<file path="config.mk">
export PLATFORM = ihp-sg13g2
export DESIGN_NAME = alu_op_sequencer
export DESIGN_NICKNAME = d
export VERILOG_FILES = /design/src/rtl/alu_op_sequencer.sv
export SDC_FILE = /design/constraint.sdc
export NUM_CORES = 1
export LEC_CHECK = 0
export BUFFER_PORTS_ARGS = -buffer_cell sg13g2_buf_2
export CORE_MARGIN = 25
export CORE_UTILIZATION = 45
export CTS_CLUSTER_DIAMETER = 60
export DETAILED_ROUTE_END_ITERATION = 8
export GPL_TIMING_DRIVEN = 1
export PLACE_DENSITY = 0.84
export SLEW_MARGIN = 20
export SYNTH_ARGS = -nofsm -noshare
export SYNTH_HDL_FRONTEND = slang
export SYNTH_SLANG_ARGS = --single-unit
</file>
<file path="constraint.sdc">
create_clock -name clk -period 1.51 [get_ports clk]
set_input_delay 0.151 -clock clk [delete_from_list [all_inputs] [get_ports clk]]
set_output_delay 0.151 -clock clk [all_outputs]
set_load 0.1 [all_outputs]
</file>
<file path="src/rtl/alu_op_sequencer.sv">
// ALU operation sequencer: accepts one MIPS instruction at a time, drives a
// registered ALU operand/opcode set, waits ALU_LAT cycles for the result and
// presents it on a valid/ready response port. Illegal instructions bypass the
// ALU and respond immediately with the illegal flag set.
module alu_op_sequencer #(
  parameter int unsigned ALU_LAT = 1
) (
  input  logic        clk,
  input  logic        rst_n,
  // request side
  input  logic        in_valid,
  output logic        in_ready,
  input  logic [31:0] instr,
  input  logic [31:0] a_data,
  input  logic [31:0] b_data,
  // ALU drive
  output logic [5:0]  opcode,
  output logic [5:0]  func_field,
  output logic [31:0] A,
  output logic [31:0] B,
  input  logic [31:0] alu_result,
  input  logic        alu_zero,
  // response side
  output logic        out_valid,
  input  logic        out_ready,
  output logic [31:0] out_result,
  output logic        out_zero,
  output logic        out_branch_taken,
  output logic        out_illegal,
  output logic [15:0] op_count
);

  localparam logic [5:0] OpRType = 6'h00;
  localparam logic [5:0] OpBeq   = 6'h04;
  localparam logic [5:0] OpLw    = 6'h23;
  localparam logic [5:0] OpSw    = 6'h2B;

  localparam logic [5:0] FnAdd = 6'h20;
  localparam logic [5:0] FnSub = 6'h22;
  localparam logic [5:0] FnAnd = 6'h24;
  localparam logic [5:0] FnOr  = 6'h25;
  localparam logic [5:0] FnSlt = 6'h2A;

  // Counter compares against LAT-1 because it starts at 0 on the first EXEC edge.
  localparam logic [2:0] LastCnt = 3'(ALU_LAT - 1);

  typedef enum logic [1:0] {StIdle, StExec, StResp} state_e;

  state_e      state_q;
  logic [2:0]  exec_cnt_q;

  logic [5:0]  in_op;
  logic [5:0]  in_fn;
  logic        is_legal;
  logic        is_mem;
  logic [31:0] imm_sext;

  // Register fields [25:16] carry no information for the sequencer.
  logic unused_instr;
  assign unused_instr = ^instr[25:16];

  assign in_op    = instr[31:26];
  assign in_fn    = instr[5:0];
  assign imm_sext = {{16{instr[15]}}, instr[15:0]};
  assign is_mem   = (in_op == OpLw) || (in_op == OpSw);

  // Instruction legality decode.
  always_comb begin
    is_legal = 1'b0;
    case (in_op)
      OpRType: begin
        case (in_fn)
          FnAdd, FnSub, FnAnd, FnOr, FnSlt: is_legal = 1'b1;
          default:                          is_legal = 1'b0;
        endcase
      end
      OpLw, OpSw, OpBeq: is_legal = 1'b1;
      default:           is_legal = 1'b0;
    endcase
  end

  assign in_ready  = (state_q == StIdle);
  assign out_valid = (state_q == StResp);

  // Sequencer FSM with registered ALU drive and response outputs.
  always_ff @(posedge clk or negedge rst_n) begin
    if (!rst_n) begin
      state_q          <= StIdle;
      exec_cnt_q       <= 3'd0;
      opcode           <= 6'd0;
      func_field       <= 6'd0;
      A                <= 32'd0;
      B                <= 32'd0;
      out_result       <= 32'd0;
      out_zero         <= 1'b0;
      out_branch_taken <= 1'b0;
      out_illegal      <= 1'b0;
      op_count         <= 16'd0;
    end else begin
      case (state_q)
        StIdle: begin
          if (in_valid) begin
            if (is_legal) begin
              opcode     <= in_op;
              func_field <= (in_op == OpRType) ? in_fn : 6'd0;
              A          <= a_data;
              B          <= is_mem ? imm_sext : b_data;
              exec_cnt_q <= 3'd0;
              state_q    <= StExec;
            end else begin
              // ALU drive intentionally untouched on an illegal request.
              out_result       <= 32'd0;
              out_zero         <= 1'b0;
              out_branch_taken <= 1'b0;
              out_illegal      <= 1'b1;
              state_q          <= StResp;
            end
          end
        end
        StExec: begin
          if (exec_cnt_q == LastCnt) begin
            out_result       <= alu_result;
            out_zero         <= alu_zero;
            out_branch_taken <= (opcode == OpBeq) && alu_zero;
            out_illegal      <= 1'b0;
            state_q          <= StResp;
          end else begin
            exec_cnt_q <= exec_cnt_q + 3'd1;
          end
        end
        StResp: begin
          if (out_ready) begin
            op_count <= op_count + 16'd1;
            state_q  <= StIdle;
          end
        end
        default: state_q <= StIdle;
      endcase
    end
  end

endmodule

</file>
==> results of run 1 <==
state kept, by name, summed over array words and instances, names as in the netlist:
signal            count
A                    32
B                    32
out_result           32
op_count             16
func_field            6
opcode                6
exec_cnt_q            3
state_q               2
out_branch_taken      1
out_illegal           1
out_zero              1
logic make-up (layout without fill, tap and decap cells):
family / Yosys count / count (layout) / share of synthesized area
compound gates: 41 / 41 / 0.0436
simple gates: 189 / 189 / 0.155
mux: 62 / 62 / 0.109
flops: 132 / 132 / 0.628
xor+xnor: 16 / 16 / 0.0225
buf+inv: 53 / 486 / 0.0419
power by group:
part	switching [W]	total [W]	internal, W
sequential	0.000271	0.00589	0.00562
combinational	0.00287	0.00378	0.000910
clock	0.00128	0.00443	0.00314
total	0.00443	0.0141	0.00967
per-stage QoR:
stage / total power (W) / util / worst slack (ns)
after CTS: 0.0141 / 0.711 / 0.0705
after detailed placement: 0.00955 / 0.579 / 0.0530
after floorplan: 0.00863 / - / 0.00279
final: 0.0141 / 0.712 / 0.0716
after global placement: 0.00950 / 0.579 / 0.0822
after global routing: 0.0145 / 0.712 / 0.0217
Yosys cell counts, types with 2 or more instances:
cell type    n
nor3_2       2
o21ai_1      7
nor2b_1      5
nor3_1      40
and3_1       2
a21oi_1      5
a22oi_1     17
mux2_1      62
nand2_1     27
dfrbpq_1   132
xnor2_1     13
buf_1       13
buf_2        3
nand2b_1     6
buf_8        2
inv_1       27
nand4_1      7
or2_1        2
and4_1       2
and2_1      10
nor2_1      76
buf_4        8
xor2_1       3
nand3_1      6
a21o_1      10
cells in the final DEF (no fill, tap or decap), types with 3 or more instances in the layout:
| cell type | Yosys | final |
|---|---|---|
| a21o_1 | 10 | 10 |
| a21oi_1 | 5 | 5 |
| a22oi_1 | 17 | 17 |
| and2_1 | 10 | 10 |
| buf_1 | 13 | 53 |
| buf_16 | 0 | 16 |
| buf_2 | 3 | 261 |
| buf_8 | 2 | 36 |
| dfrbpq_1 | 132 | 131 |
| dlygate4sd3_1 | 0 | 87 |
| inv_1 | 27 | 31 |
| mux2_1 | 62 | 62 |
| nand2_1 | 27 | 27 |
| nand2b_1 | 6 | 6 |
| nand3_1 | 6 | 6 |
| nand4_1 | 7 | 7 |
| nor2_1 | 76 | 76 |
| nor2b_1 | 5 | 5 |
| nor3_1 | 40 | 40 |
| o21ai_1 | 7 | 7 |
| xnor2_1 | 13 | 13 |
| xor2_1 | 3 | 3 |
path summary, 6_finish.rpt:
kind	start	endpoint	slack, ns	cells after the start
min in group asynchronous	rst_n	func_field[2]	0.07	1
worst max register to register	state_q[1]	A[24]	0.19	6
max in group asynchronous	rst_n	out_result[26]	0.90	3
worst max-delay path	instr[1]	A[24]	0.07	10
worst min-delay path	instr[29]	opcode[3]	0.04	4
worst min register to register	op_count[4]	op_count[4]	0.29	1
per-layer routing:
metal | up-vias | wire length [um] | track usage
Metal5 | - | 0 | 0
Metal3 | 173 | 12000 | 0.139
Metal2 | 2491 | 16700 | 0.263
Metal1 | 2646 | - | -
Metal4 | 0 | 1040 | 0.00122
final cells by class:
class,count,share of cell area
Sequential cell,132,0.409
Timing Repair Buffer,406,0.270
Multi-Input combinational cell,308,0.215
Clock buffer,49,0.0951
Inverter,27,0.00929
Clock inverter,4,0.00138
worst reg2reg max path, stage by stage (launching register included):
cell	delay, ns
dfrbpq_1	0.20
nor2b_1	0.14
nand2_1	0.23
nor2_2	0.16
buf_8	0.12
buf_2	0.14
mux2_1	0.19
repair_timing:
item                                    CTS  global route
setup buffers                             0             2
resized for setup                         0             1
endpoints found under the setup margin    0            38
hold endpoints to repair                 89             0
hold buffers                             87             0
==> summary.txt, run 1 <==
Global routing
  – Largest net degree at the start of global routing: 17
  – Initial antenna violation count: 0
  – Total global-route track usage: 0.0973
  – First-pass GRT wire length: 42,900 um
  – GRT overflow: 0
  – Vias in the first global route: ~5,500

Timing
  – Slew Limit Fails: 0
  – Fin. Hold Viols: 0
  – Setup repair after global routing missed its margin: no
  – Worst hold slack: 0.0365 ns
  – Slew @ Worst Pin: 0.376 ns
  – Post-route clock period utilization: 0.953
  – Final Critical Period: about 1.4 ns
  – Final setup TNS: 0 ns
  – Max-fanout violation count: 1
  – Max transition margin: 0.850
  – Setup-failing EPs final: 0
  – F_max: 695 MHz
  – Layout Skew: 0.00880 ns

Setup path
  – CP max FO: 8
  – WP data arrival: 1.67 ns
  – Bufs and invs on worst path: 5
  – CP top delay family: buffers and inverters
  – Crit Path Category: primary input to register
  – Most used cell, CP: buf_2
  – Worst setup EP type: register
  – CP Cell Sequence: dlygate4sd3_1 > buf_2 > nand2b_1 > and4_2 > a221oi_1 > buf_2 > nor2_2 > buf_8 > buf_2 > mux2_1
  – Worst endpoint required time: 1.75 ns
  – Startpoint type of the worst setup path: primary input
  – Worst path max stage delay: ~0.35 ns
  – Worst path slowest cell: dlygate4sd3_1

Cells and area
  – Layout filler cell count: about 890
  – Fin cells: 926
  – Share of cells above drive strength 1: 0.349
  – Register Area: 6470 sq um
  – Design Area, Final: 15,800 sq um
  – Multi-input gate area: 3410 sq um
  – Nets: 1,057
  – P&R area growth vs syn: 53.6%
  – Ant. Diodes: 0

Clock tree
  – CTS sink cnt: 132
  – Clock-pin slew on the worst setup and hold paths: 0.02 ns
  – CTS HTree Levels: 5
  – TritonCTS Buffers: 49
  – CTS tree: done
  – Max clock buf depth: 3
  – Clk Latency, worst-skew pair: 0.37 ns
  – CTS root buffer: buf_8

Logic synthesis
  – Share of the synthesized area in the top cell type: 0.628
  – Yosys cell types: 31
  – Yosys warns: 1
  – Top area cells in the synthesized netlist: dfrbpq_1 (63%), mux2_1 (11%), nor2_1 (5.4%)
  – Avg Cell Area, Syn: 20.9 sq um
  – Top FF cell, synth: dfrbpq_1
  – Top cell type by total area after synthesis: dfrbpq_1
  – Post-synthesis sequential area ratio: 0.628
  – Mapped cell area: between 10,000 and 15,000 sq um
  – Number of synthesized register bits: 132
  – Mapped Nets: 626
  – Synth Instances: 493

Routing
  – Routed len/inst: 32.0 um
  – Routed Antenna Nets: 0
  – DRC: 0
  – First-pass DRT Iterations: 4
  – Routed WL: 29,700 um
  – Vias per cell: roughly 5.7
  – DRT iter0 DRCs: 342
  – Total vias in the final route: 5,310

Placed design
  – Post-Place Cell Area: 12,900 sq um
  – Placer congestion estimate: 0.580
  – Port buffer count: 251
  – HPWL Detailed: 20,400 um
  – Placed Instances: 784

Die
  – Initial Utilization: 0.464
  – Tapcell count: 0
  – DIE WIDTH: between 200 and 250 um
  – Cell Rows: 39
  – Core ar.: 22,200 sq um
  – Die area: 40,500 sq um
  – Die height: between 200 and 250 um
  – I/O pin cnt: about 260

Power and ir drop
  – Max rail drop VDD: 10.0 mV
  – Lkg Pwr: approximately 570 nW
  – Pwr dens: 891 nW/um^2

Outcome
  – Violated checks: max-fanout violations
  – Status: complete, but fails checks

Job
  – # Max-Cap Violations: 0

Hold path
  – Hold Crit Class: primary input to register
No activity file was read; power rests on OpenSTA's default activity.
==> run 2: changes to the inputs <==
- CTS_BUF_LIST: unset -> sg13g2_buf_2
==> summary.txt, run 2 (synthesized netlist as in run 1, its figures left out) <==
Outcome
  – Status: complete, but fails checks
  – Violated checks: max-fanout violations, negative setup slack

Setup path
  – Worst endpoint required time: about 1.8 ns
  – Startpoint type of the worst setup path: primary input
  – WP data arrival: 1.83 ns
  – Crit Path Category: primary input to register
  – Bufs and invs on worst path: 5
  – Worst path max stage delay: 0.39 ns
  – Worst setup EP type: register
  – CP top delay family: buffers and inverters
  – Worst path slowest cell: dlygate4sd3_1
  – CP max FO: 6
  – CP Cell Sequence: dlygate4sd3_1 > buf_2 > nor2_1 > nand4_1 > buf_4 > buf_2 > mux2_1 > dlygate4sd3_1 > mux2_1

Placed design
  – HPWL Detailed: 20,400 um
  – Placer congestion estimate: 0.580
  – Post-Place Cell Area: 12,900 sq um
  – Port buffer count: 251

Routing
  – Routed WL: 31,000 um
  – Routed len/inst: roughly 32 um
  – Metal2 wire length: 17,300 um
  – DRC: 0
  – Vias per cell: 5.77
  – Routed wl Metal3: 12,200 um
  – Routed Antenna Nets: 0
  – DRT iter0 DRCs: 389
  – Metal4 Wirelength: 1440 um
  – Total vias in the final route: 5,508
  – First-pass DRT Iterations: 4

Clock tree
  – CTS root buffer: buf_2
  – TritonCTS Buffers: 49
  – CTS sink cnt: 132
  – CTS tree: done
  – Clk Latency, worst-skew pair: 0.44 ns
  – CTS HTree Levels: 5
  – Max clock buf depth: 3
  – Clock-pin slew on the worst setup and hold paths: about 0.050 ns

Global routing
  – Vias in the first global route: 5,581
  – First-pass GRT wire length: 44,500 um
  – Largest net degree at the start of global routing: 17
  – GRT overflow: 0
  – Initial antenna violation count: 0
  – Total global-route track usage: 0.101

Cells and area
  – P&R area growth vs syn: 48.0%
  – Highest-count cells in the layout ignoring fill and taps: buf_2 (308), dfrbpq_1 (131), dlygate4sd3_1 (117)
  – Design Area, Final: 15,300 sq um
  – Largest regs: A x32, B x32, out_result x32
  – Commonest non-fill, non-tap cell in the layout: buf_2
  – Ant. Diodes: 0
  – Layout filler cell count: 929
  – Share of cells above drive strength 1: 0.337
  – Nets: 1,086

Die
  – Die area: 40,500 sq um
  – Core ar.: ~22,000 sq um
  – Initial Utilization: 0.464
  – Tapcell count: 0
  – Cell Rows: 39
  – DIE WIDTH: 201 um
  – I/O pin cnt: between 200 and 300
  – Die height: about 200 um

Power and ir drop
  – Max rail drop VDD: 9.80 mV
  – Lkg Pwr: 582 nW
  – Pwr dens: 737 nW/um^2

Job
  – # Max-Cap Violations: 0

Timing
  – Layout Skew: 0.0248 ns
  – Slew @ Worst Pin: ~0.34 ns
  – Max transition margin: 0.862
  – Final Critical Period: 1.51 ns
  – Setup-failing EPs final: 1
  – Setup repair after global routing missed its margin: no
  – Max-fanout violation count: 1
  – Slew Limit Fails: 0
  – Fin. Hold Viols: 0
  – Final setup TNS: -0.000336 ns
  – Post-route clock period utilization: 1.00
  – Final worst slack: -0.000336 ns
  – F_max: ~660 MHz

Hold path
  – Hold Crit Class: primary input to register
## run 2: path summary, 6_finish.rpt
path	slack (ns)	end	startpoint	cells past startpoint
hold reg to reg	0.28	func_field[4]	func_field[4]	1
max in group asynchronous	0.61	out_result[26]	rst_n	4
setup / recovery	-0.0003	B[6]	instr[28]	9
setup reg to reg	0.21	A[24]	state_q[1]	6
hold / removal	0.09	state_q[1]	in_valid	5
min in group asynchronous	0.38	func_field[2]	rst_n	2
## run 2: timing repair
item / in CTS / in global routing
setup endpoints to repair: 0 / 6
endpoints found under the hold margin: 109 / 0
resized for setup: 0 / 3
setup buffers: 0 / 1
hold buffers: 117 / 0
## run 2: worst min-delay path: stages
cell	delay, ns
buf_2	0.06
nor2b_1	0.09
o21ai_1	0.04
nand2b_1	0.07
nand3_1	0.06
## run 2: power breakdown
part           internal (W)  switching (W)
sequential          0.00558       0.000270
combinational      0.000960        0.00289
clock              0.000644       0.000890
## run 2: area by class of cell
type | instances | area (sq um) | share of cell area
Sequential cell | 132 | 6470 | 0.424
Timing Repair Buffer | 435 | 4770 | 0.313
Multi-Input combinational cell | 308 | 3400 | 0.223
Clock buffer | 49 | 445 | 0.0291
Inverter | 27 | 147 | 0.00964
Clock inverter | 4 | 21.8 | 0.00143
## run 2: through the flow
step,util,std cells,total power [W],worst slack (ns),hold slack [ns]
5_1_grt,0.686,955,0.0116,0.00788,0.0492
4_1_cts,0.686,954,0.0112,0.0244,0.0697
6_report,0.686,955,0.0112,-0.000336,0.0930
2_1_floorplan,-,493,0.00863,0.00279,0.248
3_3_place_gp,0.579,784,0.00950,0.0822,0.264
3_5_place_dp,0.579,784,0.00955,0.0530,0.267
## run 2: metal layers
layer	global-route usage	up-vias	share of wire
Metal1	-	2686	-
Metal3	0.140	199	0.39
Metal4	0.00575	4	0.046
Metal2	0.273	2619	0.56
Metal5	0	-	0.0015
==> run 3: changes to the inputs <==
==> constraint.sdc (replaced) <==
create_clock -name clk -period 1.6 [get_ports clk]
set_input_delay 0.16 -clock clk [delete_from_list [all_inputs] [get_ports clk]]
set_output_delay 0.16 -clock clk [all_outputs]
set_load 0.02 [all_outputs]
==> summary.txt, run 3 (synthesized netlist as in run 1, its figures left out) <==
Cells and area
  – P&R area growth vs syn: 46.4%
  – Largest regs: A x32, B x32, out_result x32
  – Commonest non-fill, non-tap cell in the layout: buf_2
  – Ant. Diodes: 0
  – Core Util, Final: 0.679
  – Highest-count cells in the layout ignoring fill and taps: buf_2 (304), dfrbpq_1 (132), dlygate4sd3_1 (112)
  – Nets: 1,076
  – Share of cells above drive strength 1: 0.331
  – Design Area, Final: 15,100 sq um

Timing
  – Setup-failing EPs final: 0
  – Final Critical Period: ~1.5 ns
  – Slew @ Worst Pin: 0.319 ns
  – Setup repair after global routing missed its margin: no
  – Fin. Hold Viols: 0
  – Slew Limit Fails: 0
  – Worst hold slack: 0.0390 ns
  – Layout Skew: approximately 0.019 ns
  – Post-route clock period utilization: 0.940
  – Max-fanout violation count: 1
  – Max transition margin: 0.873
  – F_max: ~670 MHz
  – Final setup TNS: 0 ns

Global routing
  – Largest net degree at the start of global routing: 17
  – Total global-route track usage: 0.0940
  – GRT overflow: 0
  – Initial antenna violation count: 0
  – First-pass GRT wire length: 41,700 um
  – Vias in the first global route: 5,432

Routing
  – Routed WL: roughly 31,000 um
  – Routed Antenna Nets: 0
  – Vias per cell: 5.68
  – Routed len/inst: around 32 um
  – DRC: 0
  – DRT iter0 DRCs: roughly 380
  – First-pass DRT Iterations: 5
  – Total vias in the final route: 5,368

Outcome
  – Violated checks: max-fanout violations
  – Status: complete, but fails checks

Setup path
  – Most used cell, CP: buf_2
  – CP top delay family: buffers and inverters
  – Reg2reg start: state_q[0]
  – Crit Path Category: primary input to register
  – CP max FO: 8
  – Worst R2R End: out_result[4]
  – Worst R2R Path Depth: 6
  – Worst path slowest cell: dlygate4sd3_1
  – Worst endpoint required time: around 1.9 ns
  – Worst setup EP type: register
  – CP Cell Sequence: dlygate4sd3_1 > buf_2 > nor2b_1 > and4_2 > a221oi_1 > nor2_2 > buf_1 > buf_2 > mux2_1
  – Worst Setup SP: instr[5]
  – Startpoint type of the worst setup path: primary input
  – Number of cells on the critical path: 9
  – Worst path max stage delay: 0.35 ns
  – WP data arrival: approximately 1.8 ns
  – Bufs and invs on worst path: 4
  – R2R Setup Slk: approximately 0.28 ns

Power and ir drop
  – Pwr dens: 582 nW/um^2
  – Lkg Pwr: around 580 nW
  – Max rail drop VDD: 4.36 mV

Placed design
  – Port buffer count: about 250
  – HPWL Detailed: 21,000 um
  – Placer congestion estimate: 0.588
  – Post-Place Cell Area: 12,800 sq um

Die
  – DIE WIDTH: 201 um
  – Die height: 201 um
  – Tapcell count: 0
  – Cell Rows: 39
  – Core ar.: 22,200 sq um
  – Die area: just over 40,000 sq um
  – Initial Utilization: 0.464
  – I/O pin cnt: between 200 and 300

Clock tree
  – Max clock buf depth: 3
  – CTS HTree Levels: 5
  – CTS sink cnt: 132
  – CTS root buffer: buf_2
  – Clk Latency, worst-skew pair: 0.42 ns
  – Clock-pin slew on the worst setup and hold paths: approximately 0.060 ns
  – CTS tree: done
  – TritonCTS Buffers: 49

Hold path
  – WHS Endpoint: opcode[2]
  – Hold depth: 4
  – Hold Startpoint: instr[26]
  – Hold Crit Class: primary input to register

Job
  – # Max-Cap Violations: 0
run 3: how the worst max path moves through the flow:
stage	endpoint	slack, ns
3_5_place_dp	A[13]	0.07
3_3_place_gp	A[22]	0.09
4_1_cts	A[13]	0.18
2_1_floorplan	op_count[15]	0.42
6_report	A[13]	0.1
5_1_grt	A[20]	0.07
run 3: routing by layer:
metal / part of all wire / vias up / wire, um / global-route usage
Metal5: 0 / - / 0 / 0
Metal4: 0.052 / 2 / 1600 / 0.00685
Metal3: 0.39 / 196 / 11900 / 0.137
Metal2: 0.56 / 2495 / 17200 / 0.245
Metal1: - / 2675 / - / -
run 3: layout make-up:
class                           count  area [sq um]
Fill cell                         957          7130
Sequential cell                   132          6470
Timing Repair Buffer              425          4600
Multi-Input combinational cell    308          3400
Clock buffer                       49           445
Inverter                           27           147
Clock inverter                      4          21.8
run 3: what timing repair did:
item / CTS / global route
setup buffers: 0 / 0
hold buffers: 89 / 23
endpoints found under the hold margin: 92 / 14
gates resized for setup: 0 / 0
run 3: worst min-delay path: stages:
cell	delay, ns
buf_2	0.07
nor3_2	0.05
nand4_1	0.08
o21ai_1	0.07
run 3: through the flow:
stage	cells	setup WS [ns]	power [W]
floorplan	493	0.417	0.00635
global placement	780	0.0940	0.00716
detailed placement	780	0.0691	0.00721
CTS	922	0.184	0.00872
global route	945	0.0651	0.00912
finish	945	0.0964	0.00877
run 3: where the power goes:
group          total, W  internal [W]  switching (W)
sequential      0.00552       0.00526       0.000261
clock           0.00143      0.000608       0.000823
combinational   0.00182      0.000873       0.000945
